## config.mk

```make
export PLATFORM = ihp-sg13g2
export DESIGN_NAME = dmac_write_resp_tracker
export DESIGN_NICKNAME = d
export VERILOG_FILES = /design/src/rtl/dmac_write_resp_tracker.sv
export SDC_FILE = /design/constraint.sdc
export NUM_CORES = 1
export LEC_CHECK = 0
export ABC_AREA = 1
export ABC_CLOCK_PERIOD_IN_PS = 1600
export BUFFER_PORTS_ARGS = -buffer_cell sg13g2_buf_4
export CAP_MARGIN = 20
export CORE_MARGIN = 20
export CORE_UTILIZATION = 47
export CTS_BUF_LIST = sg13g2_buf_4
export DETAILED_ROUTE_END_ITERATION = 7
export PLACE_DENSITY = 0.77
export SKIP_LAST_GASP = 1
export SYNTH_ARGS = -nofsm -noshare
export SYNTH_HDL_FRONTEND = slang
export SYNTH_SLANG_ARGS = --single-unit
```

## constraint.sdc

```tcl
create_clock -name clk -period 1.6 [get_ports clk]
set_input_delay 0.24 -clock clk [delete_from_list [all_inputs] [get_ports clk]]
set_output_delay 0.24 -clock clk [all_outputs]
set_load 0.03 [all_outputs]
```

## src/rtl/dmac_write_resp_tracker.sv

```systemverilog
// AXI B-channel tracker for the multi-channel DMA write path: per-channel in-flight
// burst accounting, sticky error accumulation, one completion per descriptor.
// Optional statistics counters are enabled with DMAC_WR_RESP_STATS_EN.

module dmac_wrt_chan #(
    parameter int MAX_OUTSTANDING = 4,
    parameter int CNT_WD          = 3
) (
    input  logic clk,
    input  logic rst_n,
    input  logic push,
    input  logic push_last,
    input  logic pop,
    input  logic pop_err,
    output logic head_last,
    output logic err_acc,
    output logic full,
    output logic empty,
    output logic busy
);
    logic [CNT_WD-1:0]          cnt, cnt_nxt, wr_idx;
    logic [MAX_OUTSTANDING-1:0] q, q_nxt;

    assign full      = (cnt == CNT_WD'(MAX_OUTSTANDING));
    assign empty     = (cnt == '0);
    assign head_last = q[0];

    // Head sits at bit 0; a pop shifts down first so a same-cycle push lands one slot lower.
    always_comb begin
        cnt_nxt = cnt + CNT_WD'(push) - CNT_WD'(pop);
        wr_idx  = pop ? cnt - 1'b1 : cnt;
        q_nxt   = pop ? (q >> 1) : q;
        for (int i = 0; i < MAX_OUTSTANDING; i++) begin
            if (push && (wr_idx == i[CNT_WD-1:0])) q_nxt[i] = push_last;
        end
    end

    always_ff @(posedge clk or negedge rst_n) begin
        if (!rst_n) begin
            cnt     <= '0;
            q       <= '0;
            err_acc <= 1'b0;
            busy    <= 1'b0;
        end else begin
            cnt  <= cnt_nxt;
            q    <= q_nxt;
            busy <= (cnt_nxt != '0);
            if (pop) err_acc <= head_last ? 1'b0 : (err_acc | pop_err);
        end
    end
endmodule

module dmac_write_resp_tracker #(
    parameter int CHANNEL_COUNT   = 8,
    parameter int ID_WD           = $clog2(CHANNEL_COUNT),
    parameter int MAX_OUTSTANDING = 4
) (
    input  logic                     clk,
    input  logic                     rst_n,
    input  logic                     issue_valid,
    output logic                     issue_ready,
    input  logic [ID_WD-1:0]         issue_chan,
    input  logic                     issue_last,
    input  logic                     m_axi_bvalid,
    input  logic [ID_WD-1:0]         m_axi_bid,
    input  logic [1:0]               m_axi_bresp,
    output logic                     m_axi_bready,
    output logic                     done_valid,
    input  logic                     done_ready,
    output logic [ID_WD-1:0]         done_chan,
    output logic                     done_err,
    output logic                     unexp_resp,
`ifdef DMAC_WR_RESP_STATS_EN
    output logic [15:0]              err_count,
    output logic [7:0]               unexp_count,
`endif
    output logic [CHANNEL_COUNT-1:0] busy
);
    localparam int CNT_WD = $clog2(MAX_OUTSTANDING + 1);

    logic [CHANNEL_COUNT-1:0] issue_hit, bid_hit, push, pop;
    logic [CHANNEL_COUNT-1:0] full, empty, head_last, err_acc;
    logic b_acc, b_known, b_last, b_err, b_err_acc, done_load;
    logic bresp_unused;

    assign bresp_unused = m_axi_bresp[0];

    // Out-of-range channel ids match no channel, so they are never accepted on issue
    // and always count as unexpected on B.
    always_comb begin
        issue_hit = '0;
        bid_hit   = '0;
        for (int c = 0; c < CHANNEL_COUNT; c++) begin
            issue_hit[c] = (issue_chan == ID_WD'(c));
            bid_hit[c]   = (m_axi_bid == ID_WD'(c));
        end
    end

    assign issue_ready  = |(issue_hit & ~full);
    assign push         = issue_hit & ~full & {CHANNEL_COUNT{issue_valid}};

    // B is only taken when the completion register is empty or being drained.
    assign m_axi_bready = !(done_valid && !done_ready);
    assign b_acc        = m_axi_bvalid && m_axi_bready;
    assign b_known      = |(bid_hit & ~empty);
    assign pop          = bid_hit & ~empty & {CHANNEL_COUNT{b_acc}};
    assign b_last       = |(bid_hit & head_last);
    assign b_err_acc    = |(bid_hit & err_acc);
    assign b_err        = m_axi_bresp[1];
    assign done_load    = b_acc && b_known && b_last;

    dmac_wrt_chan #(
        .MAX_OUTSTANDING(MAX_OUTSTANDING),
        .CNT_WD         (CNT_WD)
    ) u_chan [CHANNEL_COUNT-1:0] (
        .clk      (clk),
        .rst_n    (rst_n),
        .push     (push),
        .push_last(issue_last),
        .pop      (pop),
        .pop_err  (b_err),
        .head_last(head_last),
        .err_acc  (err_acc),
        .full     (full),
        .empty    (empty),
        .busy     (busy)
    );

    always_ff @(posedge clk or negedge rst_n) begin
        if (!rst_n) begin
            done_valid <= 1'b0;
            done_chan  <= '0;
            done_err   <= 1'b0;
            unexp_resp <= 1'b0;
        end else begin
            unexp_resp <= b_acc && !b_known;
            if (done_load) begin
                done_valid <= 1'b1;
                done_chan  <= m_axi_bid;
                done_err   <= b_err_acc | b_err;
            end else if (done_ready) begin
                done_valid <= 1'b0;
            end
        end
    end

`ifdef DMAC_WR_RESP_STATS_EN
    always_ff @(posedge clk or negedge rst_n) begin
        if (!rst_n) begin
            err_count   <= '0;
            unexp_count <= '0;
        end else begin
            if (b_acc && b_err && (err_count != 16'hFFFF)) err_count <= err_count + 16'd1;
            if (b_acc && !b_known && (unexp_count != 8'hFF)) unexp_count <= unexp_count + 8'd1;
        end
    end
`endif
endmodule
```

## ihp-sg13g2_excerpts/config.mk

```make
# From ihp-sg13g2/config.mk (excerpt)
# The design's config.mk overrides what is set with ?=.
export DONT_USE_CELLS += \
sg13g2_lgcp_1 \
sg13g2_sighold \
sg13g2_slgcp_1 \
sg13g2_dfrbp_2
export IO_PLACER_V ?= Metal2
export IO_PLACER_H ?= Metal3
export MIN_ROUTING_LAYER    ?= Metal2
export MAX_ROUTING_LAYER    ?= Metal5
```

## ihp-sg13g2_excerpts/tech.lef

```lef
# From ihp-sg13g2/lef/sg13g2_tech.lef (excerpt)
LAYER Metal2
  TYPE ROUTING ;
  DIRECTION VERTICAL ;
  PITCH 0.48 ;
  WIDTH 0.20 ;
END Metal2
LAYER Metal3
  TYPE ROUTING ;
  DIRECTION HORIZONTAL ;
  PITCH 0.42 ;
  WIDTH 0.20 ;
END Metal3
LAYER Metal4
  TYPE ROUTING ;
  DIRECTION VERTICAL ;
  PITCH 0.48 ;
  WIDTH 0.20 ;
END Metal4
LAYER Metal5
  TYPE ROUTING ;
  DIRECTION HORIZONTAL ;
  PITCH 0.42 ;
  WIDTH 0.20 ;
END Metal5
# From ihp-sg13g2/lef/sg13g2_stdcell.lef (excerpt)
SITE CoreSite
  CLASS CORE ;
  SIZE 0.48 BY 3.78 ;
END CoreSite
```

## ihp-sg13g2_excerpts/setRC.tcl

```tcl
# From ihp-sg13g2/setRC.tcl (excerpt)
# Resistance in kohm and capacitance in pF, per um of wire. Final timing uses extracted values instead.
set_layer_rc -layer Metal2 -resistance 2.53519E-03 -capacitance 1.69121E-04
set_layer_rc -layer Metal3 -resistance 1.54329E-03 -capacitance 1.82832E-04
set_layer_rc -layer Metal4 -resistance 6.31424E-04 -capacitance 1.66454E-04
set_layer_rc -layer Metal5 -resistance 6.84051E-04 -capacitance 8.57431E-05
set_wire_rc -signal -resistance 2.07259E-03 -capacitance 1.73072E-04
set_wire_rc -clock -resistance 2.48603E-03 -capacitance 1.44812E-04
```

## ihp-sg13g2_excerpts/cells.lib

```liberty
/* Parts of the Liberty data used for synthesis and timing (excerpt, values as in the source).
   Cells: for some kinds of gate, the type with the most instances after synthesis of run 1. Some
   cells of the worst setup path after layout of run 1 are included. Some of that path's arcs have
   their delay table, in full. Other cells, attributes and tables are omitted. */
/* ihp-sg13g2/lib/sg13g2_stdcell_typ_1p20V_25C.lib */
library (sg13g2_stdcell_typ_1p20V_25C) {
  delay_model : table_lookup;
  capacitive_load_unit (1,pf);
  leakage_power_unit : "1pW";
  time_unit : "1ns";
  voltage_unit : "1V";
  nom_temperature : 25;
  nom_voltage : 1.2;
  operating_conditions (sg13g2_stdcell_typ_1p20V_25C) {
    process : 1;
    temperature : 25;
    voltage : 1.2;
  }
  lu_table_template (TIMING_DELAY_7x7ds1) {
    variable_1 : input_net_transition;
    variable_2 : total_output_net_capacitance;
  }
  cell (sg13g2_buf_4) {
    area : 14.5152;
    pin (X) {
      direction : "output";
      function : "A";
      max_capacitance : 1.2;
      timing () {
        related_pin : "A";
        timing_sense : positive_unate;
        timing_type : combinational;
        cell_fall (TIMING_DELAY_7x7ds1) {
          index_1 ("0.0186, 0.0966, 0.174, 0.3294, 0.6408, 1.263, 2.5074");
          index_2 ("0.001, 0.0936, 0.156, 0.2592, 0.432, 0.72, 1.2");
          values ( \
            "0.0624446, 0.126646, 0.162059, 0.219971, 0.3164, 0.47678, 0.744084", \
            "0.0998451, 0.165055, 0.200625, 0.258456, 0.354944, 0.515315, 0.782426", \
            "0.124525, 0.191821, 0.227359, 0.285247, 0.381483, 0.541902, 0.809068", \
            "0.159644, 0.231784, 0.267445, 0.325087, 0.421314, 0.581694, 0.848629", \
            "0.206049, 0.287523, 0.324136, 0.381138, 0.476863, 0.636349, 0.903047", \
            "0.260422, 0.356317, 0.393672, 0.451581, 0.546171, 0.704788, 0.970741", \
            "0.316414, 0.433542, 0.476436, 0.536923, 0.632485, 0.792146, 1.05667" \
          );
        }
      }
    }
    pin (A) {
      direction : "input";
      capacitance : 0.00370215;
    }
  }
  cell (sg13g2_dfrbpq_1) {
    area : 48.9888;
    cell_leakage_power : 510.516;
    pin (Q) {
      direction : "output";
      function : "IQ";
      max_capacitance : 0.3;
    }
    pin (CLK) {
      direction : "input";
      capacitance : 0.00276968;
    }
    pin (D) {
      direction : "input";
      capacitance : 0.00141962;
    }
    pin (RESET_B) {
      direction : "input";
      capacitance : 0.00508666;
    }
    ff (IQ,IQN) {
      clear : "RESET_B'";
      clocked_on : "CLK";
      next_state : "D";
    }
  }
  cell (sg13g2_inv_1) {
    area : 5.4432;
    cell_leakage_power : 63.0032;
    pin (Y) {
      direction : "output";
      function : "!(A)";
      max_capacitance : 0.3;
      timing () {
        related_pin : "A";
        timing_sense : negative_unate;
        timing_type : combinational;
        cell_rise (TIMING_DELAY_7x7ds1) {
          index_1 ("0.0186, 0.0966, 0.174, 0.3294, 0.6408, 1.263, 2.5074");
          index_2 ("0.001, 0.0234, 0.039, 0.0648, 0.108, 0.18, 0.3");
          values ( \
            "0.0205647, 0.0848969, 0.128137, 0.199515, 0.318905, 0.518173, 0.849492", \
            "0.0398334, 0.127379, 0.172342, 0.243951, 0.363448, 0.563548, 0.894211", \
            "0.0494593, 0.16103, 0.211237, 0.285953, 0.405855, 0.604919, 0.93662", \
            "0.06145, 0.213087, 0.276414, 0.363301, 0.491278, 0.693125, 1.02497", \
            "0.0755205, 0.288689, 0.374069, 0.487653, 0.64212, 0.86334, 1.20383", \
            "0.0904964, 0.386189, 0.508826, 0.663145, 0.869187, 1.1435, 1.52963", \
            "0.103076, 0.507299, 0.680755, 0.904929, 1.19043, 1.56201, 2.05537" \
          );
        }
      }
    }
    pin (A) {
      direction : "input";
      capacitance : 0.00286745;
    }
  }
  cell (sg13g2_nand2_1) {
    area : 7.2576;
    cell_leakage_power : 81.2456;
    pin (Y) {
      direction : "output";
      function : "!(A*B)";
      max_capacitance : 0.3;
    }
    pin (A) {
      direction : "input";
      capacitance : 0.00288593;
    }
    pin (B) {
      direction : "input";
      capacitance : 0.00297812;
    }
  }
  cell (sg13g2_nor2_1) {
    area : 7.2576;
    cell_leakage_power : 82.9235;
    pin (Y) {
      direction : "output";
      function : "!(A+B)";
      max_capacitance : 0.3;
    }
    pin (A) {
      direction : "input";
      capacitance : 0.00304068;
    }
    pin (B) {
      direction : "input";
      capacitance : 0.00291906;
    }
  }
  cell (sg13g2_o21ai_1) {
    area : 9.072;
    cell_leakage_power : 126.64;
    pin (Y) {
      direction : "output";
      function : "!((A1+A2)*B1)";
      max_capacitance : 0.3;
    }
    pin (A1) {
      direction : "input";
      capacitance : 0.00337155;
    }
    pin (A2) {
      direction : "input";
      capacitance : 0.0033406;
    }
    pin (B1) {
      direction : "input";
      capacitance : 0.00320963;
    }
  }
}
```

# Yosys cells after proc, flatten, opt, wreduce, memory -nomap -nowiden
# Index checks and enable logic that the tools add are counted.
# Widths: inputs -> output; s select.
[totals]
input_bits = 14
reg_bits = 78
wordCells = 308
out_inout_bits = 16
[classes]
n_eq_ne = 46
addsub = 24
mux = 58
reduce_logical = 103
n_bitwise = 17
[ops]
columns = ["operator", "n"]
rows = [
  ["$reduce_bool 2->1", 33],
  ["$eq 3x2->1 const B", 20],
  ["$logic_not 3->1", 18],
  ["$and 8x8->8", 6],
  ["$eq 3x3->1 const B", 16],
  ["$mux 1", 42],
  ["$logic_and 1x1->1", 37],
  ["$mux 4", 8],
  ["$reduce_or 8->1", 4],
  ["$eq 3x1->1 const B", 10],
  ["$add 3x1->3", 8],
  ["$mux 3", 8],
  ["$reduce_bool 3->1", 8],
  ["$sub 3x1->3", 8],
  ["$sub 3x1->3 const B", 8],
  ["$not 8->8", 2],
  ["$or 1x1->1", 9],
  ["$logic_not 1->1", 3],
]

# Logic depth before layout (Yosys ltp)
# Gate-level depths: netlist of run 1.
[depth]
word_depth = 9
ltp_mapped = 13
depth_no_buf = 12

# By module
# From an unflattened synthesis of run 1, not the netlist that was laid out.
[hier_totals]
hier_cells = 604
area_unflattened_um2 = 8752.7
[by_module_without_submodules]
columns = ["module", "area_each_um2", "seq_area_each_um2", "cells_each", "instances"]
rows = [
  ["dmac_wrt_chan", 936.2, 440.9, 61, 8],
  ["dmac_write_resp_tracker", 1262.8, 293.9, 116, 1],
]

# Worst setup path after synthesis of run 1
# Ideal clock, no wire load.
[synth_timing]
kind = "reg2reg"
start = "register done_valid"
end = "register u_chan[7].q[3]"
setup_ps = 123
path_slack_ps = 297
arrival_time_ps = 1180
n_path_buf = 2
required_ps = 1477
period_less_slack_ps = 1303
stages_incl_launch_ff = 10
cell_sequence = "dfrbpq_1 a21oi_2 buf_8 buf_8 nand3_1 xnor2_1 nor2_1 nand2_1 nor2_1 a21oi_1"
[synth_between]
elab_chain_len = 8
word_cells_on_any_way = 9
classes_between = "eq/ne (1); mux (2); bitwise (1); reduce/logical (5)"
[synth_rtl]
columns = ["element", "line", "text"]
rows = [
  ["start, declared", "68", "output logic done_valid,"],
  ["start signal, assigned", "131", "done_valid <= 1'b0;"],
  ["start signal, assigned", "138", "done_valid <= 1'b1;"],
  ["start signal, assigned", "142", "done_valid <= 1'b0;"],
  ["$logic_and 1x1->1 *", "103", "assign m_axi_bready = !(done_valid && !done_ready);"],
  ["$logic_not 1->1 *", "103", ""],
  ["$logic_and 1x1->1 *", "104", "assign b_acc = m_axi_bvalid && m_axi_bready;"],
  ["$and 8x8->8 *", "106", "assign pop = bid_hit & ~empty & {CHANNEL_COUNT{b_acc}};"],
  ["$mux 3", "31", "wr_idx = pop ? cnt - 1'b1 : cnt;"],
  ["$eq 3x2->1", "34", "if (push && (wr_idx == i[CNT_WD-1:0])) q_nxt[i] = push_last;"],
  ["$logic_and 1x1->1", "34", ""],
  ["$mux 1 / $reduce_bool 2->1 (equally long branches)", "-", ""],
  ["end signal, assigned", "46", "q <= q_nxt;"],
  ["end, declared", "22", "logic [MAX_OUTSTANDING-1:0] q, q_nxt;"],
]
# Mark *: on every way between the ends. The rest lies on a longest branch, timed or not.
# A chain may end at the register's enable or synchronous reset.

# Final worst setup path of run 1
[layout_timing]
start = "register u_chan[4].cnt[0]"
end = "output port issue_ready"
[layout_between]
elab_chain_len = 4
[layout_rtl]
columns = ["element", "line", "text"]
rows = [
  ["start, declared", "21", "logic [CNT_WD-1:0] cnt, cnt_nxt, wr_idx;"],
  ["start signal, assigned", "45", "cnt <= cnt_nxt;"],
  ["$eq 3x3->1", "24", "assign full = (cnt == CNT_WD'(MAX_OUTSTANDING));"],
  ["$not 8->8", "99", "assign issue_ready = |(issue_hit & ~full);"],
  ["$and 8x8->8", "99", ""],
  ["$reduce_or 8->1", "99", ""],
  ["end, declared", "61", "output logic issue_ready,"],
]
# Every way passes these cells.

# The excerpt's cells in the synthesized netlist of run 1
[synth_cells_by_type]
columns = ["cell", "n", "total_area_um2"]
rows = [
  ["nand2_1", 160, 1161.2],
  ["inv_1", 87, 473.6],
  ["dfrbpq_1", 78, 3821.1],
  ["nor2_1", 61, 442.7],
  ["o21ai_1", 50, 453.6],
  ["types not in the excerpt (24)", 223, 2402.0],
  ["total", 659, 8754.2],
]

# Worst setup path after layout of run 1, arc by arc
# With extracted wires. A load is pins plus wire; the timer also models wire resistance, so a delay can differ from the table's value at that load.
[layout_launch]
kind = "reg2out"
launch_clock_arrival_ns = 0.2842
[layout_arcs]
columns = ["cell", "arc", "edge_in_out", "wire_delay_in_ns", "input_slew_ns", "fanout", "load_cap_pF", "arc_delay_ns", "out_arrival_ns"]
rows = [
  ["dfrbpq_1", "CLK->Q", "rise->fall", 0.0000, 0.0402, 3, 0.0143, 0.1971, 0.4813],
  ["inv_1", "A->Y", "fall->rise", 0.0003, 0.0521, 4, 0.0169, 0.0813, 0.5630],
  ["nand2_1", "A->Y", "rise->fall", 0.0001, 0.0798, 2, 0.0087, 0.0856, 0.6486],
  ["o21ai_1", "A1->Y", "fall->rise", 0.0000, 0.0686, 2, 0.0086, 0.1389, 0.7876],
  ["nor2b_2", "B_N->Y", "rise->rise", 0.0001, 0.1186, 1, 0.0055, 0.1372, 0.9249],
  ["nand4_1", "D->Y", "rise->fall", 0.0001, 0.0474, 1, 0.0115, 0.1764, 1.1013],
  ["buf_4", "A->X", "fall->fall", 0.0002, 0.1729, 1, 0.0324, 0.1468, 1.2484],
]
[layout_capture]
arrival_time_ns = 1.2488
required_ns = 1.3600
path_slack_ns = 0.1112

==> out/metrics.yaml, run 1 <==
netlist_area_mm2: 0.008754
drv_fanout: 1
switchingPower_mw: 2.273
rows: 35
min_path_type: "in -> async"
maxCapViolCount: 0
ant_nets: 0
yosys-top-cells-area: "dfrbpq_1 (44%), nand2_1 (13%), nand3_1 (5.5%)"
die_height_um: 176.5
synth_cells: 659
maxSlewHeadroom_pct: 85.60
fin_skew_ps: 8.727
grt_overflow: 0
wl_metal3_mm: 6.831
io_buffers: 28
path_clk_slew_ps: 50
critPathMaxFanout: 4
seq_area_frac_synth_pct: 43.65
first_pass_iters: 5
die_area_mm2: 0.03115
cts_tree: "built"
max-vdd-ir-drop_v: 0.01203
postCtsHoldBufs: 0
layout.nets: 734
worstPathRequired_ps: 1360
clkLatencyLatePin_ps: 290
power.total_mw: 7.449
synth_area_per_cell_um2: 13.28
fin_crit_ps: 1489
drtIter0Drc: 230
seqPwrFrac_pct: 56.5
power_frac_comb_pct: 32.1
taps: 0
wl_per_cell_um: 22.25
sw_frac_of_total_pct: 30.51
viasPerCell: 6.049
leakage_nw: 578.0
grt_max_degree: 17
p_int_mw: 5.176
wl_metal2_mm: 8.540
cp-end-kind: "primary output"
cp-start-kind: "flop"
pin_count: 30
area_delta_synth_final_pct: 8.145
antenna_found_initial: 0
grtUsageTotal_pct: 7.205
post-synth-top-area-cell: "dfrbpq_1"
drc_errors: 0
p_per_area_mw_per_mm2: 786.8
numCtsBuffers: 17
die_w_um: 176.5
gp_congestion: 0.4786
synth_cell_types: 29
vias: 4355
drive_above_1_share_pct: 14.86
slew_viol_final: 0
wl_metal4_um: 646
netlist.area_leader.share_pct: 43.65
run_status: "finished, violations left"
syn-num-nets: 673
htree_levels: 4
rsz0062_at_grt: "false"
yosys_warnings: 1
max_freq_mhz: 671.7
synth_top_flop_cell: "dfrbpq_1"
fin_setup_tns_ps: 0
ctsRootBufferMaster: "buf_4"
finalCritPeriodShare_pct: 93.05
violations: "max-fanout violations"
worst_pin_slew_ps: 361.0
cts_buffer_depth: 2
path_class: "reg -> out"
yosys_register_bits: 78
grt_pass1_vias: 4327
n_antenna_cell: 0
drt_wl_total_mm: 16.02
dpl.hpwl_mm: 12.49
timing_hold_violations_final: 0
core-area_mm2: 0.01804
grt_pass1_wl_mm: 26.06
cts.sinks: 78
setup_viol: 0
p_clk_share_pct: 11.4
worstPathArrival_ps: 1250
start_util_pct: 48.54
placed cells by master (no fill, tap or decap):
master    instances
a21oi_1          19
a21oi_2           1
a22oi_1           8
and2_1            2
buf_1            31
buf_2             3
buf_4            45
buf_8             1
dfrbpq_1         70
dfrbpq_2          8
inv_1            85
inv_2             8
inv_4             4
inv_8             1
nand2_1         159
nand2_2          15
nand2b_1          8
nand3_1          53
nand3b_1          4
nand4_1           3
nor2_1           59
nor2_2           15
nor2b_1           6
nor2b_2           2
nor3_1           20
nor3_2            3
nor4_1            7
nor4_2            1
o21ai_1          50
xnor2_1          20
xor2_1            9
worst paths after layout:
check / startpoint / to / slack (ps) / cells past startpoint
worst max-delay path: u_chan[4].cnt[0] / issue_ready / 110 / 6
worst max register to register: u_chan[0].cnt[1] / done_err / 160 / 8
worst min register to register: u_chan[4].q[0] / u_chan[4].err_acc / 280 / 1
max in group asynchronous: rst_n / u_chan[7].busy / 990 / 3
worst min-delay path: rst_n / u_chan[3].cnt[0] / 150 / 1
min in group clk: m_axi_bid[2] / done_chan[2] / 180 / 3
logic make-up after synthesis:
logic type	Yosys count	synth area share, %
simple gates	357	33.58
buf+inv	117	9.658
flops	78	43.65
xor+xnor	29	4.808
compound gates	78	8.308
synth_stat cells, types with 7 or more instances:
master	instances
nor2_1	61
a22oi_1	8
nand2_1	160
nor4_1	8
o21ai_1	50
buf_1	14
nor2b_1	7
xnor2_1	20
inv_1	87
nor2_2	13
xor2_1	9
dfrbpq_1	78
nand3_1	53
a21oi_1	19
nor3_1	21
nand2b_1	8
nand2_2	14
timing repair:
| action | 4_1_cts | 5_1_grt |
|---|---|---|
| setup endpoints to repair | 1 | 1 |
| setup buffers | 0 | 4 |
| pin swaps | 0 | 6 |
| resized for setup | 2 | 16 |
stage by stage:
step / hold slack [ps] / util (%) / worst slack (ps) / area [µm²] / instances
floorplan: 255.9 / - / 297.0 / 8754 / 659
global placement: 259.2 / 50.60 / 141.1 / 9126 / 697
detailed placement: 263.8 / 50.60 / 84.13 / 9126 / 697
CTS: 136.8 / 52.09 / 16.49 / 9395 / 716
global route: 120.9 / 52.50 / 4.206 / 9468 / 720
finish: 148.1 / 52.50 / 111.2 / 9468 / 720
registers in the layout (all words and copies together) (netlist names):
signal          flops
u_chan.q           32
u_chan.err_acc      8
u_chan.cnt         24
unexp_resp          1
done_err            1
done_valid          1
u_chan.busy         8
done_chan           3
power by group through the flow:
stage / Sequential, mW / Combinational [mW] / Clock, mW
6_report: 4.21 / 2.39 / 0.853
5_1_grt: 4.27 / 2.68 / 0.944
4_1_cts: 4.19 / 2.34 / 0.866
3_5_place_dp: 4.21 / 2.32 / 0
3_3_place_gp: 4.19 / 2.21 / 0
2_1_floorplan: 4.13 / 1.77 / 0
area by class of cell:
cell class	count	area [µm²]
Clock buffer	17	246.8
Multi-Input combinational cell	464	4121
Inverter	96	571.5
Sequential cell	78	3836
Fill cell	1041	8568
Clock inverter	2	10.89
Timing Repair Buffer	63	682.2
worst max-delay path, cell delays in order (launching register included):
cell	delay, ps
dfrbpq_1	200
inv_1	80
nand2_1	90
o21ai_1	140
nor2b_2	140
nand4_1	180
buf_4	150
per-layer routing:
layer	share of wire, %	up-vias	global-route usage (%)
Metal5	0	-	0
Metal1	-	2271	-
Metal4	4.0	0	0.08795
Metal3	43	139	11.23
Metal2	53	1945	18.35
Note: power is estimated with default switching activity, not from simulation.
==> inputs of run 2 (changes only) <==
--- a/config.mk
+++ b/config.mk
@@ -9,6 +9,7 @@
 export ABC_CLOCK_PERIOD_IN_PS = 1600
 export BUFFER_PORTS_ARGS = -buffer_cell sg13g2_buf_4
 export CAP_MARGIN = 20
+export CORE_ASPECT_RATIO = 0.7
 export CORE_MARGIN = 20
 export CORE_UTILIZATION = 47
 export CTS_BUF_LIST = sg13g2_buf_4
@@ -17,4 +18,5 @@
 export SKIP_LAST_GASP = 1
 export SYNTH_ARGS = -nofsm -noshare
 export SYNTH_HDL_FRONTEND = slang
+export SYNTH_HIERARCHICAL = 1
 export SYNTH_SLANG_ARGS = --single-unit
==> run 2 against run 1 <==
  * Via count is 8.1% lower
  * Core utilization increased by 1.3 points
  * Critical endpoint unchanged
  * Sequential cell count stayed put
  * The run still ends with max-fanout violations unresolved
  * Final cell count is 4.6% lower
==> out/metrics.yaml, run 2 <==
run_status: "finished, violations left"
violations: "max-fanout violations"
rsz0062_at_grt: "false"
highest_layer: "Metal4"
taps: 0  # unchanged
rows: 29  # -17%
netlist_area_mm2: 0.008753  # about the same
p_per_area_mw_per_mm2: 760.1  # -3.4%
drv_fanout: 1  # unchanged
r2r_setup_slack_ps: 140  # -20 ps
area_delta_synth_final_pct: 9.701
cts_setup_buffers: 0  # unchanged
antenna_found_initial: 0  # unchanged
timing_hold_violations_final: 0  # unchanged
core-area_mm2: 0.01784  # -1.1%
cp_num_cells: 6  # unchanged
path_delay_family: "simple AND/OR/NAND/NOR gates"
power.total_mw: 7.298  # -2.0%
setup_viol: 0  # unchanged
cpPeakStageDelay_ps: 240  # +40 ps
crit_chain: "inv_1 -> and3_1 -> nor4_1 -> nor4_1 -> nand2_1 -> buf_4"
drc_errors: 0  # unchanged
die_height_um: 154.2  # -13%
layout_commonest_cell: "nand2_1"
power_frac_comb_pct: 32.1  # about the same
htree_levels: 4  # unchanged
wl_per_cell_um: 21.56  # -3.1%
reg2reg_depth: 11  # +3
io_buffers: 28  # unchanged
regMostFlops: "u_chan/q"
maxCapViolCount: 0  # unchanged
die_area_mm2: 0.03131  # +0.54%
synth_area_per_cell_um2: 14.49  # +9.1%
viasPerCell: 5.827  # -3.7%
vias: 4003  # -8.1%
utilization_pct: 53.83  # +1.3 points
netlist.area_leader.share_pct: 43.66  # about the same
p_int_mw: 5.099  # -1.5%
drive_above_1_share_pct: 23.44  # +8.6 points
numCtsBuffers: 17  # unchanged
post-synth-top-area-cell: "dfrbpq_1"
yosys_register_bits: 78  # unchanged
wl_metal3_mm: 7.264  # +6.3%
synth_cells: 604  # -8.3%
finalCritPeriodShare_pct: 92.86  # -0.19 points
cts_resized: 0  # -2
pin_count: 30  # unchanged
layout.nets: 701  # -4.5%
postCtsHoldBufs: 0  # unchanged
drt_wl_total_mm: 14.81  # -7.5%
grt_max_degree: 17  # unchanged
grt_pass1_vias: 4276  # -1.2%
min_path_cells: 3
yosys_warnings: 11  # +10
die_w_um: 203.1  # +15%
grt_overflow: 0  # unchanged
cp-endpoint: "issue_ready"
max_freq_mhz: 673.0  # +0.20%
fin_crit_ps: 1486  # -3.023 ps
place_worst_setup_slack_ps: 36.43  # -47.70 ps
worstPathRequired_ps: 1360  # about the same
cp-end-kind: "primary output"
grt_pass1_wl_mm: 24.66  # -5.4%
yosys-top-cells-area: "dfrbpq_1 (44%), nand2_1 (8.7%), xnor2_1 (6.6%)"
p_clk_share_pct: 11.2  # -0.2 points
leakage_nw: 559.0  # -3.3%
n_antenna_cell: 0  # unchanged
cts_tree: "built"
cp-start-kind: "flop"
reg_top3: "u_chan/q (32), u_chan/cnt (24)"
cts_buffer_depth: 2  # unchanged
sw_frac_of_total_pct: 30.13  # -0.38 points
ant_nets: 0  # unchanged
cts.sinks: 78  # unchanged
setup_ws_ps: 114.2  # +3.023 ps
syn-num-nets: 618  # -8.2%
max-vdd-ir-drop_v: 0.007615  # -37%
crit_slowest_cell: "dfrbpq_1"
ctsRootBufferMaster: "buf_4"
timing.rr.start: "u_chan[5]/cnt[1]"
dpl.hpwl_mm: 12.05  # -3.6%
drtIter0Drc: 185  # -20%
switchingPower_mw: 2.199  # -3.2%
maxSlewHeadroom_pct: 90.91  # +5.3 points
fin_setup_tns_ps: 0  # unchanged
slew_viol_final: 0  # unchanged
fin_cells: 687  # -4.6%
path_class: "reg -> out"
synth_most_common_cell: "nand2_1"
synth_cell_types: 23  # -21%
netlist_top_cells_count: "nand2_1 (105), dfrbpq_1 (78), nand2_2 (53)"
fin_skew_ps: 4.033  # -4.694 ps
grtUsageTotal_pct: 6.648  # -0.56 points
worst_pin_slew_ps: 228.0  # -133.0 ps
placed_cells: 668  # -4.2%
worstPathArrival_ps: 1250  # about the same
largest_register_ffs: 32  # unchanged
wl_metal2_mm: 7.290  # -15%
path_common_cell: "nor4_1"
gp_congestion: 0.5143  # +7.5%
seq_area_frac_synth_pct: 43.66  # about the same
path_clk_slew_ps: 40  # about the same
worstSetupStartpoint: "u_chan[5]/cnt[1]"
critPathMaxFanout: 5  # +1
min_path_type: "in -> reg"
synth_top_flop_cell: "dfrbpq_1"
crit_buf_inv: 2  # unchanged
final_cell_mix: "nand2_1 (105), dfrbpq_1 (75), nand2_2 (53)"
clkLatencyLatePin_ps: 290  # about the same
start_util_pct: 49.07  # +0.53 points
timing.rr.end: "u_chan[5]/q[0]"
wl_metal4_um: 257  # -60%
first_pass_iters: 4  # -1
seqPwrFrac_pct: 56.7  # +0.2 points
## run 2: cell count changes after synthesis, sizes merged, moves of 6 or more
cell / before / now
nand3: 53 / 37
a21oi: 20 / 49
nor3: 23 / 10
nor2b: 8 / 43
nand2: 174 / 158
a22oi: 8 / 0
inv: 96 / 59
and2: 2 / 8
and3: 0 / 8
o21ai: 50 / 32
xor2: 9 / 0
buf: 21 / 10
xnor2: 20 / 40
nor2: 74 / 58
## run 2: stage by stage
step	hold WS, ps	area (µm²)
after detailed placement	278.4	9293
after global routing	100.9	9602
after global placement	269.7	9293
after CTS	123.3	9551
after floorplan	257.5	8753
final	140.4	9602
## run 2: logic make-up after synthesis
group	Yosys count	share of synthesized area, %
AND/OR/NAND/NOR	336	34.87
AO/OA/AOI/OAI	81	8.396
flip-flops	78	43.66
buffers and inverters	69	6.447
XOR/XNOR	40	6.633
## run 2: how the worst min path moves through the flow
stage	start	to
2_1_floorplan	u_chan[3]/q[0]	u_chan[3]/err_acc
3_3_place_gp	u_chan[3]/q[0]	u_chan[3]/err_acc
5_1_grt	issue_last	u_chan[0]/q[0]
6_report	issue_last	u_chan[0]/q[0]
4_1_cts	issue_last	u_chan[0]/q[0]
3_5_place_dp	u_chan[3]/err_acc	u_chan[3]/err_acc
## run 2: layout make-up
cell class,count,area (µm²)
inverter,59,350.2
timing repair buffer,74,760.2
fill,1023,8236
multi-input combinational,457,4407
clock inverter,2,10.89
sequential,78,3827
clock buffer,17,246.8
## run 2: power groups by stage
stage	Sequential (mW)	Combinational, mW	Clock, mW
after global placement	4.12	2.21	0
after CTS	4.13	2.35	0.845
after detailed placement	4.16	2.34	0
after global routing	4.20	2.61	0.923
after floorplan	4.19	1.60	0
final	4.14	2.34	0.818
## run 2: worst min-delay path, stage by stage
cell and delay (ps):
buf_4 70, nand2_1 40, o21ai_1 40
## run 2: metal layers
layer	global-route usage [%]	vias to the layer above
Metal1	-	2164
Metal2	14.49	1786
Metal3	12.31	53
Metal4	0	0
Metal5	0	-
==> inputs of run 3 (changes only) <==
--- a/config.mk
+++ b/config.mk
@@ -15,6 +15,7 @@
 export CTS_BUF_LIST = sg13g2_buf_4
 export DETAILED_ROUTE_END_ITERATION = 7
 export PLACE_DENSITY = 0.77
+export REMOVE_ABC_BUFFERS = 1
 export SKIP_LAST_GASP = 1
 export SYNTH_ARGS = -nofsm -noshare
 export SYNTH_HDL_FRONTEND = slang
==> run 3 against run 2 <==
  * The flow still finishes with violations (max-fanout violations)
  * Wire length shrank 1.4%
  * Highest routed layer unchanged
  * Design area grew 0.23%
  * Non-clock buffer count grew 1
  * Final cell count grew 0.15%
==> out/metrics.yaml, run 3 (synthesized netlist as in run 2, its figures left out) <==
layout.nets: 702  # +0.14%
clkLatencyLatePin_ps: 300  # about the same
taps: 0  # unchanged
die_area_mm2: 0.03131  # unchanged
n_fill_cell: 997  # -2.5%
wl_metal2_mm: 7.158  # -1.8%
crit_chain: "inv_1 -> and3_1 -> nor3_1 -> nor4_1 -> nand2_1 -> buf_4"
cpPeakStageDelay_ps: 220  # -20 ps
die_height_um: 154.2  # unchanged
grtUsagemetal4_pct: 0.1712  # +0.17 points
maxSlewHeadroom_pct: 91.15  # +0.25 points
path_clk_slew_ps: 50  # about the same
timing_hold_violations_final: 0  # unchanged
max-vdd-ir-drop_v: 0.009102  # +20%
regMostFlops: "u_chan/q"
drive_above_1_share_pct: 22.82  # -0.62 points
core-area_mm2: 0.01784  # unchanged
cts.sinks: 78  # unchanged
antenna_found_initial: 0  # unchanged
final_cell_mix: "nand2_1 (105), dfrbpq_1 (75), nand2_2 (53)"
fin_cells: 688  # +0.15%
drtIter0Drc: 234  # +26%
start_util_pct: 49.07  # unchanged
cts_tree: "built"
grtUsageTotal_pct: 6.302  # -0.35 points
cts_buffer_depth: 2  # unchanged
numCtsBuffers: 17  # unchanged
crit_buf_inv: 2  # unchanged
power_frac_comb_pct: 31.9  # -0.2 points
seqPwrFrac_pct: 56.8  # about the same
gp_congestion: 0.5022  # -2.4%
fin_skew_ps: 8.731  # +4.698 ps
violations: "max-fanout violations"
drc_errors: 0  # unchanged
placed_cells: 665  # -0.45%
wl_metal3_mm: 7.012  # -3.5%
worst_pin_slew_ps: 221.8  # -6.175 ps
fin_setup_tns_ps: 0  # unchanged
path_class: "reg -> out"
timing.rr.end: "u_chan[4]/q[2]"
seq_area_mm2: 0.003827  # unchanged
pin_count: 30  # unchanged
power.total_mw: 7.292  # about the same
worstPathArrival_ps: 1250  # about the same
worstPathRequired_ps: 1360  # about the same
fin_crit_ps: 1488  # +2.142 ps
p_per_area_mw_per_mm2: 757.7  # -0.31%
wl_per_cell_um: 21.22  # -1.6%
min_path_cells: 3  # unchanged
hold_path_end: "u_chan[6]/q[0]"
path_delay_family: "simple AND/OR/NAND/NOR gates"
sw_frac_of_total_pct: 29.98  # -0.15 points
io_buffers: 28  # unchanged
drv_fanout: 1  # unchanged
grt_pass1_wl_mm: 23.44  # -5.0%
grt_max_degree: 17  # unchanged
die_w_um: 203.1  # unchanged
min_path_type: "in -> reg"
min-delay-start: "issue_last"
r2r_setup_slack_ps: 130  # about the same
finalCritPeriodShare_pct: 93.00  # +0.13 points
htree_levels: 4  # unchanged
wl_metal4_um: 430  # +67%
place_area_mm2: 0.009297  # about the same
n_antenna_cell: 0  # unchanged
max_freq_mhz: 672.1  # -0.14%
p_clk_share_pct: 11.3  # about the same
timing.rr.start: "u_chan[4]/cnt[1]"
leakage_nw: 562.2  # +0.57%
ant_nets: 0  # unchanged
area_delta_synth_final_pct: 9.950
cp-end-kind: "primary output"
largest_register_ffs: 32  # unchanged
grt_pass1_vias: 4022  # -5.9%
first_pass_iters: 7  # +3
grtUsagemetal3_pct: 10.92  # -1.4 points
viasPerCell: 5.849  # +0.38%
maxCapViolCount: 0  # unchanged
reg2reg_depth: 12  # +1
grt_overflow: 0  # unchanged
multi_input_area_mm2: 0.004402  # -0.12%
vias: 4024  # +0.52%
p_int_mw: 5.105  # +0.13%
dpl.hpwl_mm: 11.79  # -2.1%
run_status: "finished, violations left"
final_cell_area_mm2: 0.009624  # +0.23%
crit_slowest_cell: "dfrbpq_1"
setup_viol: 0  # unchanged
rows: 29  # unchanged
drt_wl_total_mm: 14.60  # -1.4%
cp-start-kind: "flop"
grt_use_metal2_pct: 14.54  # +0.043 points
ctsRootBufferMaster: "buf_4"
layout_commonest_cell: "nand2_1"
switchingPower_mw: 2.186  # -0.58%
critPathMaxFanout: 5  # unchanged
grt_most_used_layer: "Metal2"
reg_top3: "u_chan/q (32), u_chan/cnt (24)"
slew_viol_final: 0  # unchanged
## run 3: cell type report
type	instances	share of cell area, %
multi-input combinational	457	45.74
sequential	78	39.76
timing repair buffer	75	8.239
inverter	59	3.582
clock buffer	17	2.564
clock inverter	2	0.1131
## run 3: timing repair
action | CTS | global route
setup buffers | 0 | 4
setup endpoints to repair | 0 | 17
hold buffers | 0 | 0
gates resized for setup | 0 | 9
## run 3: worst min-delay path: cells and delay by family
family / cells / cell delay, ps
AO/OA/AOI/OAI: 1 / 40
buffers and inverters: 1 / 70
AND/OR/NAND/NOR: 1 / 50
## run 3: worst max-delay path by stage
stage	startpoint	end	depth (start not counted)
floorplan	done_valid	u_chan[0]/q[2]	8
global placement	done_ready	u_chan[2]/busy	13
detailed placement	m_axi_bid[0]	u_chan[5]/q[0]	11
CTS	u_chan[6]/cnt[1]	issue_ready	6
global route	u_chan[4]/cnt[1]	u_chan[4]/q[0]	12
finish	u_chan[7]/cnt[1]	issue_ready	6
## run 3: metal layers
| metal | part of all wire [%] | up-vias |
|---|---|---|
| Metal1 | - | 2155 |
| Metal2 | 49 | 1785 |
| Metal3 | 48 | 84 |
| Metal4 | 2.9 | 0 |
| Metal5 | 0 | - |
## run 3: through the flow
step                      setup slack [ps]  utilization, %  hold slack [ps]
after global routing                -49.35           53.95            119.2
after global placement               136.9           52.12            267.1
final                                112.1           53.95            140.9
after detailed placement             76.15           52.12            272.9
after CTS                            72.27           53.57            126.9
after floorplan                     -46.01               -            257.5
## run 3: power by group through the flow
stage | combinational, mW | sequential [mW] | clock (mW)
floorplan | 1.57 | 4.19 | 0
global route | 2.57 | 4.20 | 0.915
detailed placement | 2.30 | 4.16 | 0
CTS | 2.31 | 4.13 | 0.848
finish | 2.33 | 4.14 | 0.826
global placement | 2.19 | 4.13 | 0
